File: config.mk
export PLATFORM = asap7
export DESIGN_NAME = proc_sequencer
export DESIGN_NICKNAME = d
export VERILOG_FILES = /design/src/rtl/proc_seq_pkg.sv /design/src/rtl/seq_watchdog.sv /design/src/rtl/proc_sequencer.sv
export SDC_FILE = /design/constraint.sdc
export NUM_CORES = 1
export LEC_CHECK = 0
export BUFFER_PORTS_ARGS = -buffer_cell BUFx2_ASAP7_75t_R
export CAP_MARGIN = 30
export CORE_MARGIN = 1
export CORE_UTILIZATION = 54
export CORNER = WC
export DETAILED_ROUTE_END_ITERATION = 12
export PLACE_DENSITY = 0.81
export SLEW_MARGIN = 40
export SYNTH_ARGS = -nofsm -noshare
export SYNTH_HDL_FRONTEND = slang
export SYNTH_SLANG_ARGS = --single-unit
File: constraint.sdc
# times in ps, capacitances in fF
create_clock -name Clock -period 540 [get_ports Clock]
set_input_delay 0 -clock Clock [delete_from_list [all_inputs] [get_ports Clock]]
set_output_delay 0 -clock Clock [all_outputs]
set_load 1 [all_outputs]
File: src/rtl/proc_seq_pkg.sv
// Shared definitions for the proc instruction sequencer: FSM states,
// opcodes and instruction field positions.
package proc_seq_pkg;

    typedef enum logic [2:0] {
        S_IDLE,
        S_FETCH,
        S_ISSUE,
        S_IMM,
        S_WAIT,
        S_HALT,
        S_ERR
    } seq_state_t;

    localparam logic [2:0] OPC_MV  = 3'b000;
    localparam logic [2:0] OPC_MVI = 3'b001;
    localparam logic [2:0] OPC_ADD = 3'b010;
    localparam logic [2:0] OPC_SUB = 3'b011;

    localparam int unsigned OPC_HI = 8;
    localparam int unsigned OPC_LO = 6;
    localparam int unsigned RX_HI  = 5;
    localparam int unsigned RX_LO  = 3;
    localparam int unsigned RY_HI  = 2;
    localparam int unsigned RY_LO  = 0;

endpackage

File: src/rtl/seq_watchdog.sv
// Done watchdog: counts enabled cycles since clear and flags the cycle
// in which the TIMEOUT-th enabled cycle is being spent.
module seq_watchdog #(
    parameter int unsigned TIMEOUT = 15
) (
    input  logic clk,
    input  logic rst,
    input  logic clr,
    input  logic en,
    output logic expired
);

    localparam int unsigned CW = $clog2(TIMEOUT + 1);

    logic [CW-1:0] count;

    // expired is combinational so the FSM leaves on the edge ending that cycle
    assign expired = en && (count >= CW'(TIMEOUT - 1));

    always_ff @(posedge clk or posedge rst) begin
        if (rst)
            count <= '0;
        else if (clr)
            count <= '0;
        else if (en && !expired)
            count <= count + 1'b1;
    end

endmodule

File: src/rtl/proc_sequencer.sv
// Fetches instructions from a synchronous ROM and feeds them to proc with
// a one-cycle Run pulse, supplying mvi immediates and waiting for Done.
module proc_sequencer
    import proc_seq_pkg::*;
#(
    parameter int unsigned ADDR_W    = 5,
    parameter int unsigned DATA_W    = 9,
    parameter int unsigned LAST_ADDR = 31,
    parameter int unsigned TIMEOUT   = 15
) (
    input  logic              Clock,
    input  logic              Reset,
    input  logic              Start,
    input  logic              Step,
    output logic [ADDR_W-1:0] MemAddr,
    input  logic [DATA_W-1:0] MemData,
    output logic [DATA_W-1:0] DIN,
    output logic              Run,
    input  logic              Done,
    output logic              Busy,
    output logic              Halted,
    output logic              Error,
    output logic [7:0]        InstrCount
);

    seq_state_t state, state_nxt;

    logic [ADDR_W-1:0] pc;
    logic              opc_mvi;
    logic              complete;
    logic              restart;
    logic              wd_clr;
    logic              wd_en;
    logic              wd_expired;
    logic [ADDR_W:0]   last_addr;
    seq_state_t        done_target;

    seq_watchdog #(.TIMEOUT(TIMEOUT)) u_watchdog (
        .clk    (Clock),
        .rst    (Reset),
        .clr    (wd_clr),
        .en     (wd_en),
        .expired(wd_expired)
    );

    // Halt test uses one extra bit so an mvi at the top address is not wrapped
    assign last_addr = {1'b0, pc} + {{ADDR_W{1'b0}}, opc_mvi};

    always_comb begin
        if (last_addr >= (ADDR_W + 1)'(LAST_ADDR))
            done_target = S_HALT;
        else if (Step)
            done_target = S_IDLE;
        else
            done_target = S_FETCH;
    end

    always_comb begin
        state_nxt = state;
        MemAddr   = pc;
        DIN       = '0;
        Run       = 1'b0;
        complete  = 1'b0;
        restart   = 1'b0;
        wd_clr    = 1'b0;
        wd_en     = 1'b0;
        case (state)
            S_IDLE: begin
                if (Start)
                    state_nxt = S_FETCH;
            end
            S_HALT, S_ERR: begin
                if (Start) begin
                    restart   = 1'b1;
                    state_nxt = S_FETCH;
                end
            end
            S_FETCH: state_nxt = S_ISSUE;
            S_ISSUE: begin
                DIN     = MemData;
                Run     = 1'b1;
                MemAddr = pc + 1'b1;
                wd_clr  = 1'b1;
                if (MemData[OPC_HI:OPC_LO] == OPC_MVI)
                    state_nxt = S_IMM;
                else
                    state_nxt = S_WAIT;
            end
            S_IMM: begin
                DIN   = MemData;
                wd_en = 1'b1;
                if (Done) begin
                    complete  = 1'b1;
                    state_nxt = done_target;
                end else begin
                    state_nxt = S_WAIT;
                end
            end
            S_WAIT: begin
                wd_en = 1'b1;
                if (Done) begin
                    complete  = 1'b1;
                    state_nxt = done_target;
                end else if (wd_expired) begin
                    state_nxt = S_ERR;
                end
            end
            default: state_nxt = S_IDLE;
        endcase
    end

    assign Busy   = (state == S_FETCH) || (state == S_ISSUE) ||
                    (state == S_IMM)   || (state == S_WAIT);
    assign Halted = (state == S_HALT);
    assign Error  = (state == S_ERR);

    always_ff @(posedge Clock or posedge Reset) begin
        if (Reset) begin
            state      <= S_IDLE;
            pc         <= '0;
            InstrCount <= '0;
            opc_mvi    <= 1'b0;
        end else begin
            state <= state_nxt;
            if (state == S_ISSUE)
                opc_mvi <= (MemData[OPC_HI:OPC_LO] == OPC_MVI);
            if (restart) begin
                pc         <= '0;
                InstrCount <= '0;
            end else if (complete) begin
                pc         <= pc + (opc_mvi ? ADDR_W'(2) : ADDR_W'(1));
                InstrCount <= InstrCount + 8'd1;
            end
        end
    end

endmodule

==> summary.txt, run 1 <==
Global route
  – First-pass GRT wire length: 692 um
  – Grt total ovfl: 0
  – Gr usage total: 7.96%
  – Largest net degree at the start of global routing: 22
  – Vias in the first global route: 1,585

Routing
  – Initial drt markers: 39
  – Avg WL per Cell: 1.63 um
  – Via/cell ratio: 6.17
  – Routed wire length: 436 um
  – Antenna Nets Post-Route: 0
  – Pre-antenna DRT Iters: 2
  – Number of remaining DRC errors: 0
  – DR vias: 1,653

Worst setup path
  – CP Max Fanout: 9
  – CP delay by family, top: simple AND/OR/NAND/NOR gates
  – Crit-path most repeated cell: OR3x1
  – CP startpoint kind: flip-flop
  – CP peak stage delay: 145 ps
  – WS Path Type: flip-flop to output port
  – Required time worst endpoint: 540 ps
  – Critical path's slowest cell: DFFASRHQNx1
  – Critical path, cell by cell: OR3x1 > OR3x1 > OR2x2 > XOR2x2 > BUFx2
  – Worst Path Arrival: 488 ps
  – Setup crit end kind: output port
  – Bufs and invs on worst path: 1

Logic synthesis
  – Yosys top cell by area: DFFASRHQNx1
  – Synth area leaders: DFFASRHQNx1, AND3x1, OR3x1, OAI21x1, OA211x2
  – Ys async rst share: 100%
  – YS warnings: 1
  – Synth Flop Type: DFFASRHQNx1
  – Post-synth cell types: 27
  – Part of the Yosys area used for sequential elements: 37.2%
  – Cells after Synth: 162
  – Synth Register Bits: 21
  – Avg Inst Size Synth: 0.132 um^2
  – Post-Synthesis Cell Area: 21.4 um^2
  – Post-synth top area share: 37.2%

Clock tree
  – Post-CTS sizing: 0
  – CTS root buf: BUFx2
  – Clock sink total: 21
  – Worst-Skew Late Latency: 73 ps
  – Buffer depth of the longest clock path: 2
  – Cts bufs inserted: 3
  – Reg clk slew, reported paths: 62 ps
  – CTS tree: done
  – H-tree Lvls: 1

Timing
  – Slew Viols, Final: 0
  – Sum of negative setup slack: 0 ps
  – F_max: 2.05 GHz
  – Clock skew: 8.30 ps
  – Worst slew pin tran: 142 ps
  – Hold_ws: -1.18 ps
  – Final hold viol count: 11
  – Final setup viols: 0
  – Final Critical Period: 488 ps
  – Final Cycle Share: 90.4%
  – Max_slew headroom: 55.5%
  – Unrepaired setup endpoints after global routing: no

Final layout
  – Number of diodes: 0
  – Final nets: 237
  – Fill cells: 197
  – Commonest non-fill, non-tap cell in the layout: BUFx2
  – Layout cell share with drive strength beyond 1: 43.2%
  – Area growth from synthesis to layout: 23.5%
  – Most frequent cells in the layout: BUFx2, DFFASRHQNx1, TIEHIx1, INVx1
  – Area occupied by multi-input gates: 11.2 um^2
  – Reg area: 7.96 um^2

Die
  – Total core area: 38.9 um^2
  – Ports: 40
  – FP Rows: 23
  – Die Ht: 8.29 um
  – DIE WIDTH: 8.29 um
  – Area of the die: 68.7 um^2
  – Initial Utilization: 54.9%

Status
  – Status: finished, violations left
  – Violated checks: hold timing

Power and ir drop
  – PD cells: 8240 nW/um^2
  – Static Leakage: 286 nW
  – Max IR drop VDD: 2.69 mV

Place
  – Gpl congestion: 0.600
  – Post-DP HPWL: 341 um
  – IO buf count: 39

Hold path
  – Hold Crit Class: input pin to async pin

Flow run
  – Maxcap violations: 0
[worst min-delay path, cell delays in order]
cell and delay, ps:
BUFx2 23, BUFx2 26, INVx1 10, BUFx2 73
[logic make-up (layout without fill, tap and decap cells)]
logic type	after synthesis	in the layout	synth area share, %
AND/OR/NAND/NOR	61	61	26.4
flip-flops	21	21	37.2
other	1	21	0.205
XOR/XNOR	8	8	6.00
AO/OA/AOI/OAI	38	38	20.1
buffers and inverters	33	73	10.1
[report_power, final]
part           leakage, nW  switching, mW  internal [mW]
clock network         7.07         0.0118         0.0106
registers             43.4         0.0182         0.0496
logic                  235         0.0590         0.0681
[state kept, by name (all words and copies together), names as in the netlist]
signal,flops
opc_mvi,1
state,3
pc,5
u_watchdog.count,4
InstrCount,8
[path summary, 6_finish.rpt]
kind	to	from	slack, ps	cells after the start
setup / recovery	MemAddr[3]	state[1]	52	5
hold / removal	pc[2]	Reset	-1	4
max in group asynchronous	state[1]	Reset	496	4
hold reg to reg	opc_mvi	opc_mvi	91	1
min in group Clock	InstrCount[4]	Start	-0.5	4
setup reg to reg	InstrCount[5]	state[1]	85	5
[per-stage QoR]
stage / power [mW] / setup WS, ps / instances / utilization (%) / instance area (um^2)
after floorplan: 0.177 / 117 / 182 / - / 22.2
after global placement: 0.190 / 109 / 254 / 64.9 / 25.2
after detailed placement: 0.193 / 96.5 / 254 / 64.9 / 25.2
after CTS: 0.215 / 14.4 / 266 / 67.5 / 26.2
after global routing: 0.225 / 40.0 / 268 / 67.8 / 26.4
final: 0.217 / 51.7 / 268 / 67.8 / 26.4
[synth_stat cells (all sizes together) (4+ instances only)]
library cell / count
DFFASRHQN: 21
BUF: 15
NOR2: 4
INV: 18
OR3: 15
OA211: 9
OR2: 8
AND3: 15
XOR2: 5
AO21: 8
OA21: 5
AND2: 8
OAI21: 11
[final cells by class]
cell class	count	area share, %
tie cells	21	3.48
well taps	46	5.08
clock buffers	4	1.60
flip-flops and latches	21	30.2
multi-input cells	107	42.5
repair buffers	51	14.1
inverters	18	3.09
[layer usage]
metal | vias to the layer above | wire length, um | track usage [%]
M1 | 643 | - | -
M2 | 900 | 144 | 14.8
M3 | 96 | 234 | 18.2
M4 | 14 | 48 | 3.90
M5 | 0 | 8 | 1.60
M6 | 0 | 0 | 0
M7 | - | 0 | 0
[timing repair]
item,CTS,global route
hold buffers,8,0
hold endpoints to repair,31,0
endpoints found under the setup margin,0,1
setup buffers,0,2
(Power assumes the default switching activity.)
==> run 2: changes to the inputs <==
Settings changed: RECOVER_POWER from default to 100.
==> run 2 against run 1 <==
Net effect:
- the run still ends with hold timing unresolved
- register-to-register slack lost 14 ps
- routed wire length is the same
- clock skew is the same
- sequential share of layout area is essentially flat
- fmax is the same
- utilization is essentially flat
- largest cell class unchanged
==> summary.txt, run 2 (synthesis gave the netlist of run 1 again) <==
Status
  – Status: finished, violations left
  – Violated checks: hold timing

Worst setup path
  – Setup crit end kind: output port
  – WS Path Type: flip-flop to output port
  – Worst Path Arrival: 488 ps
  – CP startpoint kind: flip-flop
  – CP Max Fanout: 9
  – Required time worst endpoint: 540 ps

Clock tree
  – Buffer depth of the longest clock path: 2
  – CTS root buf: BUFx2
  – Cts bufs inserted: 3
  – Post-CTS sizing: 0
  – CTS tree: done
  – Worst-Skew Late Latency: 73 ps
  – H-tree Lvls: 1
  – Clock sink total: 21
  – Reg clk slew, reported paths: 62 ps

Timing
  – Final setup viols: 0
  – Hold_ws: -1.18 ps
  – Clock skew: 8.30 ps
  – Sum of negative setup slack: 0 ps
  – Slew Viols, Final: 0
  – Final Cycle Share: 90.4%
  – Worst slew pin tran: 170 ps
  – Max_slew headroom: 46.9%
  – Final hold viol count: 11
  – Final Critical Period: 488 ps
  – F_max: 2.05 GHz
  – Unrepaired setup endpoints after global routing: no

Global route
  – First-pass GRT wire length: 692 um
  – Vias in the first global route: 1,585
  – M4 usage: 3.90%
  – Largest net degree at the start of global routing: 22
  – Grt total ovfl: 0
  – Global routing's busiest layer: M3
  – Gr usage total: 7.96%
  – GR Layer Usage M2: 14.8%
  – M3 Use GR: 18.2%

Final layout
  – Commonest non-fill, non-tap cell in the layout: BUFx2
  – Max reg flops: 8
  – Layout cell share with drive strength beyond 1: 42.8%
  – Biggest registers after layout: InstrCount: 8 flops, pc: 5 flops, u_watchdog.count: 4 flops
  – Area growth from synthesis to layout: 23.4%
  – Final instance area: 26.4 um^2
  – Fill cells: 198
  – Number of diodes: 0
  – Most frequent cells in the layout: BUFx2, DFFASRHQNx1, TIEHIx1, INVx1
  – Reg with most FFs: InstrCount
  – Final nets: 237

Routing
  – Pre-antenna DRT Iters: 2
  – DR vias: 1,653
  – Antenna Nets Post-Route: 0
  – Number of remaining DRC errors: 0
  – Avg WL per Cell: 1.63 um
  – Initial drt markers: 39
  – M2 WL: 144 um
  – Length of routed M4 wiring: 48 um
  – M3 wire len: 234 um
  – Routed wire length: 436 um
  – Via/cell ratio: 6.17

Power and ir drop
  – Max IR drop VDD: 2.69 mV
  – Static Leakage: 286 nW
  – PD cells: 8240 nW/um^2

Die
  – Die Ht: 8.29 um
  – DIE WIDTH: 8.29 um
  – Total core area: 38.9 um^2
  – Ports: 40
  – Area of the die: 68.7 um^2
  – Initial Utilization: 54.9%
  – FP Rows: 23

Flow run
  – Maxcap violations: 0

Place
  – Cell area after placement: 25.2 um^2
  – Post-DP HPWL: 341 um
  – Gpl congestion: 0.600
  – IO buf count: 39

Hold path
  – Hold Crit Class: input pin to async pin
==> run 2: changes by cell type in the layout (fill, tap and decap cells not counted) <==
cell / previous run / this run
AO21x2: 1 / 0
AO21x1: 7 / 8
==> run 2: worst max-delay path, stage by stage, from the launching register on <==
cell	delay (ps)
DFFASRHQNx1	145
OR3x1	89
OR3x1	64
OR2x2	41
XOR2x2	48
BUFx2	27
==> run 2: area by class of cell <==
type	count	area, um^2	share of cell area, %
multi-input combinational	107	11.2	42.5
sequential	21	7.96	30.2
timing repair buffer	51	3.72	14.1
tap	46	1.34	5.09
tie	21	0.919	3.48
inverter	18	0.816	3.10
clock buffer	4	0.423	1.60
==> run 2: report_power, final <==
part	internal [mW]	switching [mW]	leakage [nW]
Sequential	0.0496	0.0182	43.4
Combinational	0.0680	0.0590	235
Clock	0.0106	0.0118	7.07
Total	0.128	0.0889	286
==> run 2: what timing repair did <==
item,in CTS,in global routing
hold endpoints to repair,31,0
endpoints found under the setup margin,0,1
hold buffers,8,0
setup buffers,0,2
==> run 2: final timing paths <==
check | start | endpoint | slack [ps] | cells after the start
min reg2reg | opc_mvi | opc_mvi | 91 | 1
min | Reset | pc[2] | -1 | 4
min in group Clock | Start | InstrCount[4] | -0.5 | 4
max reg2reg | state[0] | pc[0] | 70 | 6
max | state[1] | MemAddr[3] | 52 | 5
max in group asynchronous | Reset | state[1] | 496 | 4
==> run 2: metrics by stage <==
stage	hold WS (ps)	std cells	power, mW	util (%)	setup slack [ps]
final	-1.18	268	0.217	67.8	51.7
after global routing	0.870	268	0.225	67.8	40.0
after global placement	48.8	254	0.190	64.9	109
after floorplan	20.8	182	0.177	-	117
after detailed placement	47.9	254	0.193	64.9	96.5
after CTS	0.259	266	0.215	67.5	14.4
==> run 2: per-layer routing <==
metal,vias up,share of wire [%]
M2,900,33
M5,0,1.8
M6,0,0
M1,643,-
M7,-,0
M3,96,54
M4,14,11
==> run 3: changes to the inputs <==
Settings changed: ABC_AREA from default to 1, CORE_UTILIZATION 54 to 55.
==> run 3 against run 2 <==
Net effect:
- setup slack worse by 23 ps
- sequential power up 12%
- non-clock buffer count up 5
- clock-buffer cell count unchanged
- flip-flop and latch count unchanged
- combinational power up 30%
- the flow still finishes with violations (hold timing)
- die area up 12%
==> summary.txt, run 3 <==
Status
  – Status: finished, violations left
  – Violated checks: hold timing

Final layout
  – Number of diodes: 0
  – Final Core Density: 70.7%
  – Final nets: 276
  – Commonest non-fill, non-tap cell in the layout: BUFx2
  – Max reg flops: 8
  – Biggest registers after layout: InstrCount: 8 flops, pc: 5 flops, u_watchdog.count: 4 flops
  – Area growth from synthesis to layout: 21.6%
  – Fill cells: 246
  – Most frequent cells in the layout: BUFx2, NAND2x1, INVx1
  – Area occupied by multi-input gates: 14.5 um^2
  – Reg area: 7.96 um^2
  – Layout cell share with drive strength beyond 1: 33.7%
  – Reg with most FFs: InstrCount

Timing
  – Sum of negative setup slack: 0 ps
  – Clock skew: 6.75 ps
  – Worst slew pin tran: 141 ps
  – Final setup viols: 0
  – Post-route setup slack: 29.2 ps
  – Hold_ws: -0.875 ps
  – Unrepaired setup endpoints after global routing: no
  – Slew Viols, Final: 0
  – Final hold viol count: 5
  – F_max: 1.96 GHz
  – Max_slew headroom: 56.1%
  – Final Critical Period: 511 ps
  – Final Cycle Share: 94.6%

Logic synthesis
  – Yosys top cell by area: DFFASRHQNx1
  – Synth Flop Type: DFFASRHQNx1
  – Compound-Gate Fraction of Synth Area: 18.4%
  – Synth Register Bits: 21
  – Adder-Cell Fraction of Synth Area: 0%
  – Avg Inst Size Synth: 0.134 um^2
  – Post-synth cell types: 28
  – Largest family of logic cells by synthesized area: simple AND/OR/NAND/NOR gates
  – Cells after Synth: 189
  – Synth area leaders: DFFASRHQNx1, OAI21x1, NAND2x1, AOI21x1, XOR2x2
  – Synth cell count leaders: NAND2x1, DFFASRHQNx1, INVx1, OAI21x1
  – Most numerous cell in the Yosys netlist: NAND2x1
  – Post-synthesis xor/xnor area fraction: 6.99%
  – Post-Synthesis Cell Area: 25.2 um^2
  – YS warnings: 1
  – Part of the Yosys area used for sequential elements: 31.5%
  – Ys async rst share: 100%
  – Post-synth top area share: 31.5%
  – Post-synthesis simple-gate area fraction: 33.1%

Power and ir drop
  – Max IR drop VDD: 1.89 mV
  – PD cells: 8560 nW/um^2
  – Total Power: 263 uW
  – Static Leakage: 323 nW

Die
  – Area of the die: 77.0 um^2
  – Initial Utilization: 58.2%
  – Ports: 40
  – DIE WIDTH: 8.77 um
  – Total core area: 43.4 um^2
  – FP Rows: 24
  – Die Ht: 8.77 um

Clock tree
  – Clock sink total: 21
  – Buffer depth of the longest clock path: 2
  – Worst-Skew Late Latency: 71 ps
  – CTS tree: done
  – CTS root buf: BUFx2
  – Cts bufs inserted: 3
  – Post-CTS sizing: 0
  – H-tree Lvls: 1
  – Reg clk slew, reported paths: 58 ps

Global route
  – Grt total ovfl: 0
  – First-pass GRT wire length: 693 um
  – Vias in the first global route: 1,670
  – Gr usage total: 6.94%
  – Largest net degree at the start of global routing: 22

Routing
  – DR vias: 1,748
  – Initial drt markers: 6
  – Routed wire length: 418 um
  – Avg WL per Cell: 1.35 um
  – Via/cell ratio: 5.66
  – Antenna Nets Post-Route: 0
  – Number of remaining DRC errors: 0
  – Pre-antenna DRT Iters: 2

Worst setup path
  – CP peak stage delay: 148 ps
  – Bufs and invs on worst path: 1
  – WS Path Type: flip-flop to flip-flop
  – Required time worst endpoint: 585 ps
  – Critical path, cell by cell: NAND2x1 > NOR2x1 > OAI21x1 > NAND2x1 > INVx4 > NAND2x1 > OAI21x1
  – CP Max Fanout: 8
  – CP delay by family, top: simple AND/OR/NAND/NOR gates
  – Setup crit end kind: flip-flop
  – CP Launch Point: state[0]
  – Critical path's slowest cell: DFFASRHQNx1
  – Crit-path most repeated cell: NAND2x1
  – Worst Path Arrival: 555 ps
  – CP startpoint kind: flip-flop
  – Crit Reg-Reg Startpoint: state[0]

Place
  – IO buf count: 39
  – Post-DP HPWL: 340 um
  – Gpl congestion: 0.529
  – Setup WS pre-CTS: 74.4 ps

Flow run
  – Maxcap violations: 0

Hold path
  – Hold Crit Class: input pin to async pin
[run 3: changes by cell type in the layout (fill, tap and decap cells not counted), moves of 9 or more]
| cell | previous run | this run |
|---|---|---|
| NAND2x1 | 3 | 27 |
| NOR2x1 | 4 | 15 |
| OAI21x1 | 11 | 21 |
| OA211x2 | 9 | 0 |
| OR3x1 | 15 | 4 |
| AOI21x1 | 3 | 14 |
[run 3: kinds of logic (layout without fill, tap and decap cells)]
kind of cell	count (synthesis)	count (layout)
AO/OA/AOI/OAI	41	41
flip-flops	21	21
AND/OR/NAND/NOR	78	78
XOR/XNOR	11	11
other	1	21
buffers and inverters	37	89
[run 3: worst reg2reg max path: cells and delay by family, from the launching register on]
kind | cells | stage delay, ps
AO/OA/AOI/OAI | 2 | 93
flip-flops | 1 | 148
AND/OR/NAND/NOR | 4 | 206
buffers and inverters | 1 | 37
[run 3: metal layers]
layer | global-route usage [%] | vias up | wire length [um]
M5 | 3.48 | 0 | 29
M1 | - | 719 | -
M2 | 14.8 | 900 | 156
M7 | 0 | - | 0
M3 | 13.7 | 91 | 200
M4 | 1.93 | 38 | 32
M6 | 0 | 0 | 0
[run 3: power by group]
part | leakage (nW) | switching, mW | internal [mW]
sequential | 44.7 | 0.0214 | 0.0544
combinational | 272 | 0.0878 | 0.0768
clock | 7.07 | 0.0113 | 0.0106
[run 3: area by class of cell]
class / instances / area share, %
multi-input cells: 130 / 47.1
flip-flops and latches: 21 / 25.9
repair buffers: 56 / 13.3
inverters: 29 / 4.66
well taps: 48 / 4.56
tie cells: 21 / 2.99
clock buffers: 4 / 1.38
[run 3: timing repair]
item                                    CTS  global route
hold endpoints to repair                 33             0
hold buffers                             10             0
setup buffers                             1             0
endpoints found under the setup margin    1             0
[run 3: final timing paths]
path	slack (ps)	to	cells past startpoint
setup / recovery	29	pc[3]	7
hold / removal	-0.9	InstrCount[1]	4
setup reg to reg	29	pc[3]	7
hold reg to reg	92	InstrCount[2]	1
max in group asynchronous	498	state[1]	4
min in group Clock	2	InstrCount[4]	5
[run 3: stage by stage]
step	cell area [um^2]	std cells
final	30.7	309
after global routing	30.7	309
after CTS	31.0	309
after detailed placement	29.8	294
after global placement	29.8	294
after floorplan	26.1	209
